$ cat config.mk
export PLATFORM = asap7
export DESIGN_NAME = mem_access_unit
export DESIGN_NICKNAME = d
export VERILOG_FILES = /design/src/rtl/mem_access_unit.sv
export SDC_FILE = /design/constraint.sdc
export NUM_CORES = 1
export LEC_CHECK = 0
export ABC_AREA = 1
export BUFFER_PORTS_ARGS = -buffer_cell BUFx4_ASAP7_75t_R
export CAP_MARGIN = 10
export CORE_ASPECT_RATIO = 1.25
export CORE_MARGIN = 0.75
export CORE_UTILIZATION = 45
export CORNER = TC
export CTS_CLUSTER_SIZE = 10
export DETAILED_ROUTE_END_ITERATION = 8
export PLACE_DENSITY = 0.75
export SYNTH_ARGS = -nofsm -noshare
export SYNTH_HDL_FRONTEND = slang
export SYNTH_SLANG_ARGS = --single-unit
$ cat constraint.sdc
# times in ps, capacitances in fF
create_clock -name clk -period 886 [get_ports clk]
set_input_delay 88.6 -clock clk [delete_from_list [all_inputs] [get_ports clk]]
set_output_delay 88.6 -clock clk [all_outputs]
set_load 3 [all_outputs]
$ cat src/rtl/mem_access_unit.sv
// Memory-stage load/store unit: drives one req/ack data-bus transaction per access,
// stalls the pipeline until it completes, and returns extended load data for MEM/WB.
module mem_access_unit #(
    parameter int TIMEOUT = 64
) (
    input  logic        clk,
    input  logic        rst,
    input  logic        MemEn_MEM,
    input  logic        MemRW_MEM,
    input  logic [2:0]  WordSizeSel_MEM,
    input  logic [31:0] ALU_o_MEM,
    input  logic [31:0] RS2_MEM,
    output logic [31:0] DMEM_MEM,
    output logic        Stall_MEM,
    output logic        MisAlign_MEM,
    output logic        BusErr_MEM,
    output logic        dbus_req,
    output logic        dbus_we,
    output logic [31:0] dbus_addr,
    output logic [31:0] dbus_wdata,
    output logic [3:0]  dbus_be,
    input  logic        dbus_ack,
    input  logic [31:0] dbus_rdata,
    output logic [1:0]  fsm_state
);

    // Bus handshake: dbus_req stays high from the start edge until the edge that sees
    // dbus_ack (or the timeout); we/addr/wdata/be are frozen for that whole window and
    // dbus_ack is a single-cycle pulse sampled only while in BUSY.
    localparam logic [1:0] IDLE = 2'd0;
    localparam logic [1:0] BUSY = 2'd1;
    localparam logic [1:0] DONE = 2'd2;
    localparam logic [7:0] TIMEOUT_LAST = 8'(TIMEOUT - 1);

    logic [1:0]  state;
    logic [7:0]  wait_cnt;
    logic [2:0]  size_q;
    logic [1:0]  lane_q;
    logic [31:0] dmem_q;
    logic        buserr_q;

    logic        is_half;
    logic        is_word;
    logic        misalign;
    logic        start;
    logic [3:0]  be_next;
    logic [31:0] wdata_next;
    logic [31:0] lane_word;
    logic [31:0] load_ext;

    assign is_half  = (WordSizeSel_MEM[1:0] == 2'b01);
    assign is_word  = WordSizeSel_MEM[1];
    assign misalign = MemEn_MEM & ((is_half & ALU_o_MEM[0]) | (is_word & (ALU_o_MEM[1:0] != 2'b00)));
    assign start    = (state == IDLE) & MemEn_MEM & ~misalign;

    always_comb begin
        be_next    = 4'b1111;
        wdata_next = RS2_MEM;
        if (is_word) begin
            be_next    = 4'b1111;
            wdata_next = RS2_MEM;
        end else if (is_half) begin
            be_next    = 4'b0011 << ALU_o_MEM[1:0];
            wdata_next = {2{RS2_MEM[15:0]}};
        end else begin
            be_next    = 4'b0001 << ALU_o_MEM[1:0];
            wdata_next = {4{RS2_MEM[7:0]}};
        end
    end

    // Lane selection uses the address captured at start, not the live EX/MEM value.
    always_comb begin
        lane_word = dbus_rdata >> {lane_q, 3'b000};
        load_ext  = lane_word;
        case (size_q[1:0])
            2'b00:   load_ext = {{24{~size_q[2] & lane_word[7]}}, lane_word[7:0]};
            2'b01:   load_ext = {{16{~size_q[2] & lane_word[15]}}, lane_word[15:0]};
            default: load_ext = lane_word;
        endcase
    end

    always_ff @(posedge clk or posedge rst) begin
        if (rst) begin
            state      <= IDLE;
            wait_cnt   <= 8'd0;
            size_q     <= 3'd0;
            lane_q     <= 2'd0;
            dmem_q     <= 32'd0;
            buserr_q   <= 1'b0;
            dbus_req   <= 1'b0;
            dbus_we    <= 1'b0;
            dbus_addr  <= 32'd0;
            dbus_wdata <= 32'd0;
            dbus_be    <= 4'd0;
        end else begin
            case (state)
                IDLE: begin
                    if (start) begin
                        state      <= BUSY;
                        wait_cnt   <= 8'd0;
                        size_q     <= WordSizeSel_MEM;
                        lane_q     <= ALU_o_MEM[1:0];
                        dmem_q     <= 32'd0;
                        buserr_q   <= 1'b0;
                        dbus_req   <= 1'b1;
                        dbus_we    <= MemRW_MEM;
                        dbus_addr  <= {ALU_o_MEM[31:2], 2'b00};
                        dbus_wdata <= wdata_next;
                        dbus_be    <= be_next;
                    end
                end
                BUSY: begin
                    // An ack landing on the final count still wins over the timeout.
                    if (dbus_ack) begin
                        state    <= DONE;
                        dbus_req <= 1'b0;
                        dmem_q   <= dbus_we ? 32'd0 : load_ext;
                        buserr_q <= 1'b0;
                    end else if (wait_cnt == TIMEOUT_LAST) begin
                        state    <= DONE;
                        dbus_req <= 1'b0;
                        dmem_q   <= 32'd0;
                        buserr_q <= 1'b1;
                    end else begin
                        wait_cnt <= wait_cnt + 8'd1;
                    end
                end
                DONE: begin
                    state    <= IDLE;
                    dmem_q   <= 32'd0;
                    buserr_q <= 1'b0;
                end
                default: begin
                    state    <= IDLE;
                    dbus_req <= 1'b0;
                end
            endcase
        end
    end

    // Reset masks the combinational outputs so they fall without waiting for a clock.
    assign Stall_MEM    = ~rst & (start | (state == BUSY));
    assign MisAlign_MEM = ~rst & misalign;
    assign DMEM_MEM     = dmem_q;
    assign BusErr_MEM   = buserr_q;
    assign fsm_state    = state;

endmodule

# Word-level counts from Yosys, hierarchy flattened

Index checks and enable logic that the tools add are counted.

Register bits after elaboration: 116
Latch bits: 0
Bits in writable memories: 0
Bits in read-only memories: 0
Input bits: 104
Output and inout bits: 107
Logic and storage cells: 75
Memories kept: 0

Add/sub/neg operators: 1
Multiply operators: 0
Div/mod/pow operators: 0
Order comparisons: 0
Eq/ne operators: 9
Shift operators: 3
Muxes and demuxes: 26
Bitwise operators: 15
Reductions and logical operators: 10

Operators with widths:

| cell                                                                  | count |
|---|---|
| 32-bit 2-to-1 mux                                                     | 6 |
| 32-bit case mux with 3 select lines                                   | 1 |
| 32-bit case mux with 2 select lines                                   | 1 |
| 32-bit by 5-bit right shift with 32-bit output                        | 1 |
| 8-bit 2-to-1 mux                                                      | 3 |
| 8-bit case mux with 2 select lines                                    | 1 |
| 1-bit bitwise AND                                                     | 9 |
| 8-bit by 1-bit adder with 8-bit output, second input constant         | 1 |
| 8-bit by 6-bit equality test with 1-bit output, second input constant | 1 |
| 4-bit 2-to-1 mux                                                      | 2 |
| 2-bit by 1-bit equality test with 1-bit output, second input constant | 3 |
| 1-bit 2-to-1 mux                                                      | 6 |
| 2-bit 2-to-1 mux                                                      | 3 |
| 2-bit != test, second input constant                                  | 3 |
| 1-bit case mux with 3 select lines                                    | 2 |
| 3-bit AND reduction                                                   | 2 |
| 2-bit logical NOT                                                     | 2 |
| 1-bit inverter                                                        | 4 |
| 2-bit case mux with 2 select lines                                    | 1 |
| 2-bit AND reduction                                                   | 2 |
| 4-bit AND reduction                                                   | 1 |
| 2-bit nonzero test                                                    | 2 |
| 1-bit by 2-bit << shifter with 4-bit output, first input constant     | 1 |
| 2-bit by 2-bit << shifter with 4-bit output, first input constant     | 1 |
| other kinds (4)                                                       | 5 |

# Depth between registers and ports, before layout

Gate-level depths: netlist of run 1.

Word-level depth: 8
Depth in mapped cells: 8
Gate-level depth less buffers: 7

# Least setup slack after synthesis of run 1

OpenSTA, ideal clock, no wires.

Path kind: in2out
Start point: input port rst
End point: output port Stall_MEM
Data arrival time: 525.2 ps
Required time: 797.4 ps
Setup slack: 272.2 ps
Stages: 2
Path buffers: 0
Cells stage by stage: INVx1 -> OA21x2

Word-level cells in the longest chain between the ends: 2

RTL lines:

| element           | line | text |
|---|---|---|
| start, declared   | 7    | `input logic rst,` |
| 1-bit inverter    | 142  | `assign Stall_MEM = ~rst & (start \| (state == BUSY));` |
| 1-bit bitwise AND | 142  |  |
| end, declared     | 14   | `output logic Stall_MEM,` |

No other way between the ends.

# Worst setup path after layout of run 1

Start point: register lane_q[1]
End point: register dmem_q[29] (netlist: DMEM_MEM[29])

Word-level cells in the longest chain between the ends: 6
Elaborated cells on any way between the ends: 7
Those cells by class: shift (1); mux (4); bitwise (2)

RTL lines:

| element                                            | line   | text |
|---|---|---|
| start, declared                                    | 38     | `logic [1:0] lane_q;` |
| start signal, assigned                             | 102    | `lane_q <= ALU_o_MEM[1:0];` |
| 32-bit by 5-bit right shift with 32-bit output (*) | 73     | `lane_word = dbus_rdata >> {lane_q, 3'b000};` |
| 1-bit bitwise AND (on tied branches)               | 77, 76 |  |
| 32-bit case mux with 2 select lines (*)            | 75     | `case (size_q[1:0])` |
| 32-bit 2-to-1 mux (*)                              | 117    | `dmem_q <= dbus_we ? 32'd0 : load_ext;` |
| 32-bit 2-to-1 mux (*)                              | 114    | `if (dbus_ack) begin` |
| 32-bit case mux with 3 select lines (*)            | 96     | `case (state)` |
| end signal, assigned                               | 117    |  |
| end, declared                                      | 39     | `logic [31:0] dmem_q;` |

Mark *: on every way between the ends. The rest lies on a longest branch, timed or not.
A chain may end at the register's enable or synchronous reset.

==> results by group, run 1 <==
Status
  – Status: completed

Clock tree
  – Setup Buffers After CTS: 0
  – Clock buffers created by TritonCTS: 17
  – Worst-skew pair later-pin latency: 83 ps
  – CTS Hold Buffers Added: 0
  – H-tree lvl count: 4
  – Clock input transition at the sequential cells of the worst setup and hold paths: 16 ps
  – Clock tree from TritonCTS: done
  – PostCTS Resize Cnt: 0
  – Maximum number of buffers from clock root to sink: 2
  – Cell at the root of the clock tree: BUFx4_ASAP7_75t_R
  – Clock sinks: 116

STA
  – Slew at the pin closest to its max-slew limit: 279 ps
  – Period utilization: 0.515
  – Max Freq: 2.19 GHz
  – Final hold vios: 0
  – Slew Limit Headroom: 0.129
  – Max-slew violation count: 0
  – Fin worst setup slack: 430 ps
  – Worst setup skew after layout: 4.49 ps
  – Unrepaired setup endpoints after global routing: false
  – Final count of negative-setup-slack endpoints: 0
  – Setup TNS: 0 ps
  – Post-route minimum period: 456 ps

GRT
  – Total congestion overflow after global routing: 0
  – Via count of the first global-routing pass: 7099
  – Total global routing track utilization: 0.104
  – Layer with the highest usage after global routing: M2
  – M2 usage: 0.218
  – Global-route wire length before repair: 3570 um
  – M4 routing resource usage after global routing: 0.0480
  – GR Layer Usage M3: 0.210
  – Pin count of the biggest net entering global routing: 127

Min path
  – Hold/Removal Path Class: in2reg
  – Hold Path Cell Cnt: 2
  – Hold_sp: ALU_o_MEM[3]
  – Hold Path End: dbus_addr[3]

Finish
  – Number of antenna diodes: 0
  – Signed area change from the synthesized netlist to the final layout: 31.8%
  – Share of final-layout standard cells stronger than drive strength 1: 0.286
  – Non-Filler Instances: 1197
  – Number of inserted filler cells in the final layout: 1202
  – Area occupied by multi-input gates: 45.8 um2
  – Area taken by flip-flops and latches: 44.0 um2
  – Net total in the final layout: 1166
  – Post-route cell area: 132 um2

Drt
  – Final routed DRC violation total: 0
  – Average wire per cell in the routed design: 1.88 um
  – Antenna viol nets, final: 0
  – Count of vias placed by the detailed router: 7474
  – M2 wire length: 778 um
  – Post-DR vias/cell: 6.24
  – Number of design-rule violations left by the first detailed-router iteration: 185
  – M3 WL post-DR: 1100 um
  – M4 wirelength from detailed routing: 242 um
  – Routed wire length: 2250 um
  – TritonRoute pass-1 iters: 3

Run
  – Maximum Capacitance Violations: 0

Setup path
  – Setup crit start kind: flip-flop
  – Worst endpoint required time: 945 ps
  – Worst flop-to-flop path endpoint: DMEM_MEM[29]
  – Worst endpoint data arrival time: 516 ps
  – Top fanout value on the critical path: 20
  – R2R Setup Slk: 430 ps
  – Startpoint of the lowest-slack register-to-register path: lane_q[1]
  – Setup CP Type: reg2reg
  – Reg2reg path depth: 7
  – Crit end category: flip-flop

Logic synthesis
  – Cell taking the most area after synthesis: DFFASRHQNx1_ASAP7_75t_R
  – Share of synthesized area occupied by flip-flops and latches: 0.439
  – Share of Yosys cell area claimed by the top area cell type: 0.439
  – Number of flip-flops and latches in the synthesized netlist: 116
  – Count of different cell masters after synthesis: 31
  – Warnings, synthesis: 1
  – Predominant post-synthesis flop cell: DFFASRHQNx1_ASAP7_75t_R
  – Post-synthesis cell count: 755
  – Share of synthesized registers carrying an async set or reset: 1.00
  – Post-Syn Area per Cell: 0.133 um2
  – Post-Synthesis Cell Area: 100 um2
  – Cell types occupying the most area after synthesis: DFFASRHQNx1_ASAP7_75t_R 44%, OAI21x1_ASAP7_75t_R 12%, AO21x1_ASAP7_75t_R 9.4%, NOR2x1_ASAP7_75t_R 9.0%, INVx1_ASAP7_75t_R 5.9%

Placed design
  – RePlAce Congestion: 0.589
  – PortBufs: 208
  – Total cell area at the placement stage: 127 um2
  – HPWL after detailed placement: 1690 um
  – Cell total after placement: 1165
  – Post-Place Setup Slack: 434 ps

Pwr
  – Standby leakage power: 96.9 nW
  – Power per standard cell area: 7220 nW/um2
  – Overall Power: 952 uW
  – Largest vdd supply drop: 2350 uV

Floorplan
  – Number of I/O pins: 211
  – Cell row count: 61
  – Horizontal extent of the die: 14.8 um
  – Core Region: 219 um2
  – Effective utilization at floorplan: 0.457
  – Floorplan die area: 270 um2
  – Die span in y: 18.2 um
-- cell families after synthesis --
logic type	Yosys count	synth area share
other	2	0.000874
AO/OA/AOI/OAI	253	0.262
flip-flops	116	0.439
XOR/XNOR	2	0.00321
buffers and inverters	186	0.102
AND/OR/NAND/NOR	196	0.193
-- power by group --
group          switching (mW)  internal [mW]  total (mW)
Clock                  0.0733         0.0906       0.164
Combinational           0.282          0.227       0.509
Sequential             0.0509          0.228       0.279
Total                   0.406          0.546       0.952
-- worst max-delay path: stages, from the launching register on --
cell                     delay, ps
DFFASRHQNx1_ASAP7_75t_R        135
INVx1_ASAP7_75t_R              101
AOI21x1_ASAP7_75t_R             32
NAND2x1_ASAP7_75t_R             19
AOI21x1_ASAP7_75t_R             61
BUFx6f_ASAP7_75t_R              43
NOR3x1_ASAP7_75t_R              18
OAI21x1_ASAP7_75t_R             16
-- metrics by stage --
stage	util	hold WS [ps]
global route	0.603	25.7
floorplan	-	54.7
finish	0.603	32.4
detailed placement	0.581	56.7
global placement	0.580	56.8
CTS	0.603	29.2
-- cells in the mapped netlist (2+ instances only) --
master / number
AO21x1_ASAP7_75t_R: 107
XOR2x2_ASAP7_75t_R: 2
NAND3x1_ASAP7_75t_R: 2
OA21x2_ASAP7_75t_R: 18
NOR3x1_ASAP7_75t_R: 17
NOR2x1_ASAP7_75t_R: 103
OAI21x1_ASAP7_75t_R: 102
BUFx2_ASAP7_75t_R: 27
NOR2x2_ASAP7_75t_R: 7
OR2x2_ASAP7_75t_R: 2
INVx2_ASAP7_75t_R: 3
DFFASRHQNx1_ASAP7_75t_R: 116
AOI21x1_ASAP7_75t_R: 25
INVx1_ASAP7_75t_R: 134
BUFx3_ASAP7_75t_R: 11
BUFx4f_ASAP7_75t_R: 3
NAND2x1_ASAP7_75t_R: 34
INVx3_ASAP7_75t_R: 4
AND3x1_ASAP7_75t_R: 8
AND2x2_ASAP7_75t_R: 19
-- placed cells by master (no fill, tap or decap), drive strengths merged, types with 2 or more instances in the layout --
master | netlist | layout
NAND3 | 3 | 3
XOR2 | 2 | 2
OR2 | 2 | 2
TIEHI | 1 | 116
BUF | 43 | 233
AOI21 | 25 | 25
NOR2 | 110 | 110
AND2 | 19 | 19
NOR3 | 17 | 17
INV | 143 | 157
AO21 | 107 | 107
AND3 | 9 | 9
DFFASRHQN | 116 | 116
OA21 | 18 | 18
TIELO | 1 | 2
OAI21 | 102 | 102
NAND2 | 34 | 34
-- metal layers --
layer	share of wire	vias up
M1	-	2870
M2	0.35	4035
M3	0.49	442
M4	0.11	127
M5	0.056	0
M6	0	0
M7	0	-
-- layout make-up --
cell class / count / area share
inverter: 143 / 0.0496
clock inverter: 14 / 0.00973
timing repair buffer: 215 / 0.167
tap: 122 / 0.0270
sequential: 116 / 0.333
multi-input combinational: 451 / 0.347
clock buffer: 18 / 0.0269
tie: 118 / 0.0391
-- registers in the layout (all words and copies together) (netlist names) --
| name | cells |
|---|---|
| fsm_state | 2 |
| dbus_req | 1 |
| dbus_wdata | 32 |
| dbus_addr | 30 |
| size_q | 3 |
| DMEM_MEM | 32 |
| wait_cnt | 8 |
| lane_q | 2 |
| BusErr_MEM | 1 |
| dbus_we | 1 |
| dbus_be | 4 |
-- worst max path at each step --
| stage | start | to | slack [ps] | cells past startpoint |
|---|---|---|---|---|
| 2_1_floorplan | rst | Stall_MEM | 272 | 2 |
| 3_3_place_gp | lane_q[1] | DMEM_MEM[18] | 409 | 6 |
| 3_5_place_dp | lane_q[1] | DMEM_MEM[29] | 434 | 7 |
| 4_1_cts | lane_q[1] | DMEM_MEM[29] | 433 | 7 |
| 5_1_grt | lane_q[1] | DMEM_MEM[29] | 408 | 7 |
| 6_report | lane_q[1] | DMEM_MEM[29] | 430 | 7 |
Power figures use the tool's default switching activity.
==> inputs of run 2 (changes only) <==
--- a/config.mk
+++ b/config.mk
@@ -5,7 +5,7 @@
 export SDC_FILE = /design/constraint.sdc
 export NUM_CORES = 1
 export LEC_CHECK = 0
-export ABC_AREA = 1
+export ABC_AREA = 0
 export BUFFER_PORTS_ARGS = -buffer_cell BUFx4_ASAP7_75t_R
 export CAP_MARGIN = 10
 export CORE_ASPECT_RATIO = 1.25
@@ -14,7 +14,7 @@
 export CORNER = TC
 export CTS_CLUSTER_SIZE = 10
 export DETAILED_ROUTE_END_ITERATION = 8
-export PLACE_DENSITY = 0.75
+export PLACE_DENSITY = 0.78
 export SYNTH_ARGS = -nofsm -noshare
 export SYNTH_HDL_FRONTEND = slang
 export SYNTH_SLANG_ARGS = --single-unit
==> constraint.sdc (replaced) <==
# times in ps, capacitances in fF
create_clock -name clk -period 410 [get_ports clk]
set_input_delay 41 -clock clk [delete_from_list [all_inputs] [get_ports clk]]
set_output_delay 41 -clock clk [all_outputs]
set_load 3 [all_outputs]
==> results by group, run 2 <==
Drt
  – Average wire per cell in the routed design: 1.90 um
  – Post-DR vias/cell: 6.44
  – Antenna viol nets, final: 0
  – TritonRoute pass-1 iters: 4
  – Routed wire length: 2190 um
  – Count of vias placed by the detailed router: 7421
  – Number of design-rule violations left by the first detailed-router iteration: 177
  – Final routed DRC violation total: 0

STA
  – Slew at the pin closest to its max-slew limit: 193 ps
  – Unrepaired setup endpoints after global routing: false
  – Post-route minimum period: 361 ps
  – Max Freq: 2.77 GHz
  – Period utilization: 0.880
  – Max-slew violation count: 0
  – Worst setup skew after layout: 5.97 ps
  – Slew Limit Headroom: 0.397
  – Final count of negative-setup-slack endpoints: 0
  – Setup TNS: 0 ps
  – Final hold vios: 0

Logic synthesis
  – Post-Syn Area per Cell: 0.136 um2
  – Post-Synthesis Cell Area: 93.4 um2
  – Cell types occupying the most area after synthesis: DFFASRHQNx1_ASAP7_75t_R 47%, INVx1_ASAP7_75t_R 6.4%, OA21x2_ASAP7_75t_R 6.3%, AO21x1_ASAP7_75t_R 4.5%, OA211x2_ASAP7_75t_R 4.5%
  – Warnings, synthesis: 1
  – Share of synthesized registers carrying an async set or reset: 1.00
  – Post-synthesis cell count: 685
  – Share of synthesized area occupied by flip-flops and latches: 0.471
  – Number of flip-flops and latches in the synthesized netlist: 116
  – Most frequent cell after synthesis: INVx1_ASAP7_75t_R
  – Predominant post-synthesis flop cell: DFFASRHQNx1_ASAP7_75t_R
  – Count of different cell masters after synthesis: 34
  – Share of Yosys cell area claimed by the top area cell type: 0.471
  – Synth cell count leaders: 136 x INVx1_ASAP7_75t_R, 116 x DFFASRHQNx1_ASAP7_75t_R, 58 x OA21x2_ASAP7_75t_R, 48 x AO21x1_ASAP7_75t_R, 46 x NAND2x1_ASAP7_75t_R
  – Cell taking the most area after synthesis: DFFASRHQNx1_ASAP7_75t_R

Clock tree
  – Maximum number of buffers from clock root to sink: 2
  – Clock buffers created by TritonCTS: 17
  – Clock tree from TritonCTS: done
  – Worst-skew pair later-pin latency: 84 ps
  – Cell at the root of the clock tree: BUFx4_ASAP7_75t_R
  – Clock sinks: 116
  – H-tree lvl count: 4
  – Clock input transition at the sequential cells of the worst setup and hold paths: 15 ps

Setup path
  – Critical Path Stages: 5
  – Crit end category: output pin
  – Worst path cell trace: NAND3x1 > AOI21x1 > BUFx6f > OA21x2 > BUFx4
  – Total buffers and inverters traversed by the critical path: 2
  – Crit-path slowest cell: DFFASRHQNx1_ASAP7_75t_R
  – Family of cells with the greatest summed delay on the critical path: flip-flops
  – Worst endpoint data arrival time: 320 ps
  – Worst endpoint required time: 369 ps
  – Reg2reg path depth: 5
  – Top fanout value on the critical path: 44
  – Setup crit start kind: flip-flop
  – Crit path largest cell delay: 78 ps
  – Setup CP Type: reg2out

GRT
  – Global-route wire length before repair: 3390 um
  – Pin count of the biggest net entering global routing: 65
  – Via count of the first global-routing pass: 6840
  – Total congestion overflow after global routing: 0
  – Total global routing track utilization: 0.106

Finish
  – Share of final-layout standard cells stronger than drive strength 1: 0.472
  – Most common cell after layout, fill and taps aside: BUFx4_ASAP7_75t_R
  – Commonest non-fill, non-tap cells in the layout: 209 x BUFx4_ASAP7_75t_R, 135 x INVx1_ASAP7_75t_R, 116 x DFFASRHQNx1_ASAP7_75t_R, 116 x TIEHIx1_ASAP7_75t_R, 58 x OA21x2_ASAP7_75t_R
  – Number of antenna diodes: 0
  – Core occupancy in the finished layout: 0.624
  – Signed area change from the synthesized netlist to the final layout: 36.7%
  – Net total in the final layout: 1125

Floorplan
  – Die span in y: 17.6 um
  – Number of I/O pins: 211
  – Floorplan die area: 253 um2
  – Cell row count: 59
  – Effective utilization at floorplan: 0.456
  – Core Region: 205 um2
  – Horizontal extent of the die: 14.4 um

Min path
  – Hold/Removal Path Class: in2reg
  – Hold Path Cell Cnt: 4

Placed design
  – HPWL after detailed placement: 1660 um
  – PortBufs: 208
  – RePlAce Congestion: 0.593

Status
  – Status: completed

Pwr
  – Power per standard cell area: 13900 nW/um2
  – Overall Power: 1.78 mW
  – Standby leakage power: 105 nW
  – Largest vdd supply drop: 4660 uV

Run
  – Maximum Capacitance Violations: 0
==> run 2: layout make-up <==
class | count | area [um2]
multi-input combinational | 383 | 39.3
sequential | 116 | 44.0
tie | 118 | 5.16
inverter | 137 | 6.05
clock buffer | 23 | 4.56
timing repair buffer | 248 | 24.5
tap | 118 | 3.44
clock inverter | 9 | 0.758
fill | 1035 | 77.0
==> run 2: where the power goes <==
group / leakage, nW / switching, mW / total, mW / internal (mW)
clock network: 7.67 / 0.150 / 0.388 / 0.239
registers: 19.8 / 0.0645 / 0.540 / 0.476
logic: 77.7 / 0.424 / 0.849 / 0.425
==> run 2: per-stage QoR <==
step                      worst slack, ps  hold WS [ps]  cell area [um2]  instances
after floorplan                      67.4          50.5             98.5        801
after global routing                 34.7        0.0308              128       1152
after CTS                            44.7         0.932              126       1127
final                                49.2          3.51              128       1152
after global placement               92.2          56.8              120       1091
after detailed placement             91.2          57.8              120       1091
==> run 2: per-layer routing <==
metal,wire (um),track usage,vias up,part of all wire
M2,745,0.226,4020,0.34
M5,155,0.0509,2,0.071
M7,0,0,-,0
M1,-,-,2765,-
M6,0,0,0,0
M3,1090,0.212,482,0.50
M4,203,0.0335,152,0.093
==> run 2: timing repair <==
item / CTS / global route
setup buffers: 0 / 0
endpoints found under the setup margin: 0 / 0
endpoints found under the hold margin: 18 / 25
hold buffers: 4 / 25
gates resized for setup: 0 / 0
==> run 2: tightest hold or removal path, delay by kind of cell <==
family / cells / cell delay, ps
AO/OA/AOI/OAI: 2 / 26
buffers and inverters: 1 / 22
AND/OR/NAND/NOR: 1 / 11
==> run 2: logic make-up after synthesis <==
| family | count (synthesis) | share of synthesized area |
|---|---|---|
| AOI/OAI and AO/OA | 212 | 0.250 |
| DFF | 116 | 0.471 |
| xor gates and xnor gates | 3 | 0.00515 |
| and+or+nand+nor | 168 | 0.165 |
| buffers and inverters | 184 | 0.108 |
| other | 2 | 0.000936 |
==> run 2: worst paths after layout <==
kind / from / endpoint / slack [ps]
setup / recovery: fsm_state[1] / Stall_MEM / 49
hold / removal: RS2_MEM[15] / dbus_wdata[31] / 4
setup reg to reg: wait_cnt[0] / DMEM_MEM[10] / 86
hold reg to reg: dbus_wdata[19] / dbus_wdata[19] / 58
max in group asynchronous: rst / BusErr_MEM / 266
min in group asynchronous: rst / dbus_addr[30] / 13
==> inputs of run 3 (changes only) <==
--- a/config.mk
+++ b/config.mk
@@ -5,7 +5,7 @@
 export SDC_FILE = /design/constraint.sdc
 export NUM_CORES = 1
 export LEC_CHECK = 0
-export ABC_AREA = 0
+export ABC_AREA = 1
 export BUFFER_PORTS_ARGS = -buffer_cell BUFx4_ASAP7_75t_R
 export CAP_MARGIN = 10
 export CORE_ASPECT_RATIO = 1.25
@@ -14,7 +14,8 @@
 export CORNER = TC
 export CTS_CLUSTER_SIZE = 10
 export DETAILED_ROUTE_END_ITERATION = 8
-export PLACE_DENSITY = 0.78
+export GPL_TIMING_DRIVEN = 1
+export PLACE_DENSITY = 0.77
 export SYNTH_ARGS = -nofsm -noshare
 export SYNTH_HDL_FRONTEND = slang
 export SYNTH_SLANG_ARGS = --single-unit
==> results by group, run 3 (synthesis results as in run 1) <==
Status
  – Status: completed

Finish
  – Core occupancy in the finished layout: 0.632
  – Net total in the final layout: 1248
  – Number of inserted filler cells in the final layout: 1153
  – Commonest non-fill, non-tap cells in the layout: 209 x BUFx4_ASAP7_75t_R, 133 x INVx1_ASAP7_75t_R, 116 x DFFASRHQNx1_ASAP7_75t_R, 116 x TIEHIx1_ASAP7_75t_R, 107 x AO21x1_ASAP7_75t_R
  – Signed area change from the synthesized netlist to the final layout: 38.2%
  – Share of final-layout standard cells stronger than drive strength 1: 0.336
  – Post-route cell area: 138 um2
  – Number of antenna diodes: 0
  – Most common cell after layout, fill and taps aside: BUFx4_ASAP7_75t_R

Floorplan
  – Horizontal extent of the die: 14.8 um
  – Cell row count: 61
  – Effective utilization at floorplan: 0.457
  – Die span in y: 18.2 um
  – Core Region: 219 um2
  – Floorplan die area: 270 um2
  – Number of I/O pins: 211

Clock tree
  – Maximum number of buffers from clock root to sink: 2
  – Setup Buffers After CTS: 0
  – Clock input transition at the sequential cells of the worst setup and hold paths: 14 ps
  – Clock tree from TritonCTS: done
  – Clock buffers created by TritonCTS: 17
  – Worst-skew pair later-pin latency: 86 ps
  – Clock sinks: 116
  – H-tree lvl count: 4
  – Cell at the root of the clock tree: BUFx4_ASAP7_75t_R

Drt
  – TritonRoute pass-1 iters: 4
  – M3 WL post-DR: 1220 um
  – Count of vias placed by the detailed router: 8001
  – Average wire per cell in the routed design: 1.86 um
  – M4 wirelength from detailed routing: 237 um
  – Routed wire length: 2370 um
  – Final routed DRC violation total: 0
  – Number of design-rule violations left by the first detailed-router iteration: 148
  – Antenna viol nets, final: 0
  – Post-DR vias/cell: 6.26
  – M2 wire length: 816 um

Setup path
  – Worst path cell trace: NAND2x1 > OR2x2 > NOR2x2 > OA21x2 > BUFx4
  – Worst flop-to-flop path endpoint: dbus_addr[30]
  – Crit end category: output pin
  – Setup crit start kind: flip-flop
  – Crit path largest cell delay: 80 ps
  – Setup CP Type: reg2out
  – Worst endpoint required time: 369 ps
  – Worst endpoint data arrival time: 318 ps
  – Crit-path slowest cell: DFFASRHQNx1_ASAP7_75t_R
  – Startpoint of the lowest-slack register-to-register path: fsm_state[0]
  – Top fanout value on the critical path: 12
  – R2R Setup Slk: 72 ps
  – Reg2reg path depth: 6

Run
  – Maximum Capacitance Violations: 0

STA
  – Final hold vios: 0
  – Worst setup skew after layout: 8.29 ps
  – Post-route minimum period: 359 ps
  – Max-slew violation count: 0
  – Fin worst setup slack: 50.8 ps
  – Slew Limit Headroom: 0.457
  – Final count of negative-setup-slack endpoints: 0
  – Setup TNS: 0 ps
  – Period utilization: 0.876
  – Max Freq: 2.78 GHz
  – Hold Worst Slack: 3.40 ps
  – Unrepaired setup endpoints after global routing: false
  – Slew at the pin closest to its max-slew limit: 174 ps

Placed design
  – Total cell area at the placement stage: 127 um2
  – RePlAce Congestion: 0.606
  – PortBufs: 208
  – Post-Place Setup Slack: 87.9 ps
  – HPWL after detailed placement: 1730 um

GRT
  – Total congestion overflow after global routing: 0
  – Global-route wire length before repair: 3730 um
  – Total global routing track utilization: 0.108
  – Via count of the first global-routing pass: 7516
  – Pin count of the biggest net entering global routing: 100

Pwr
  – Standby leakage power: 103 nW
  – Power per standard cell area: 15100 nW/um2
  – Largest vdd supply drop: 5100 uV

Min path
  – Hold/Removal Path Class: in2async
## run 3: changes by cell type in the layout (fill, tap and decap cells not counted), moves of 23 or more
cell / change
OA21x2_ASAP7_75t_R: -40
BUFx2_ASAP7_75t_R: +48
NOR2x1_ASAP7_75t_R: +99
OR3x1_ASAP7_75t_R: -23
OAI21x1_ASAP7_75t_R: +92
AO21x1_ASAP7_75t_R: +60
AO22x2_ASAP7_75t_R: -25
OA211x2_ASAP7_75t_R: -36
OR2x2_ASAP7_75t_R: -41
## run 3: timing repair
| action | 4_1_cts | 5_1_grt |
|---|---|---|
| hold endpoints to repair | 84 | 24 |
| hold buffers | 53 | 24 |
| resized for setup | 0 | 0 |
## run 3: worst max-delay path by stage
| stage | start | end | slack, ps |
|---|---|---|---|
| final | fsm_state[0] | Stall_MEM | 51 |
| after CTS | fsm_state[0] | Stall_MEM | 49 |
| after floorplan | rst | Stall_MEM | 90 |
| after global placement | WordSizeSel_MEM[1] | dbus_addr[15] | 92 |
| after detailed placement | lane_q[1] | DMEM_MEM[17] | 88 |
| after global routing | fsm_state[0] | Stall_MEM | 38 |
## run 3: stage by stage
step	std cells	power, mW
finish	1279	2.09
global route	1279	2.17
CTS	1255	2.09
detailed placement	1170	1.72
global placement	1170	1.71
floorplan	871	1.41
## run 3: where the power goes
| group | leakage [nW] | internal [mW] | switching, mW |
|---|---|---|---|
| clock network | 7.07 | 0.207 | 0.160 |
| registers | 18.7 | 0.493 | 0.106 |
| logic | 77.3 | 0.500 | 0.625 |
| total | 103 | 1.20 | 0.892 |
## run 3: cell type report
type | instances | area [um2] | area share
clock buffers | 19 | 3.78 | 0.0273
multi-input cells | 451 | 45.8 | 0.331
repair buffers | 297 | 28.1 | 0.203
well taps | 122 | 3.56 | 0.0257
flip-flops and latches | 116 | 44.0 | 0.318
tie cells | 118 | 5.16 | 0.0373
clock inverters | 13 | 1.40 | 0.0101
inverters | 143 | 6.55 | 0.0473
## run 3: critical path: cells and delay by family, from the launching register on
family	cells	cell delay, ps
buffers and inverters	1	28
AND/OR/NAND/NOR	3	92
flip-flops	1	80
AO/OA/AOI/OAI	1	33
## run 3: routing by layer
metal / GRT usage / vias up / share of wire
M7: 0 / - / 0
M6: 0 / 0 / 0
M5: 0.0302 / 2 / 0.041
M4: 0.0400 / 134 / 0.10
M1: - / 3034 / -
M2: 0.231 / 4297 / 0.34
M3: 0.229 / 534 / 0.51
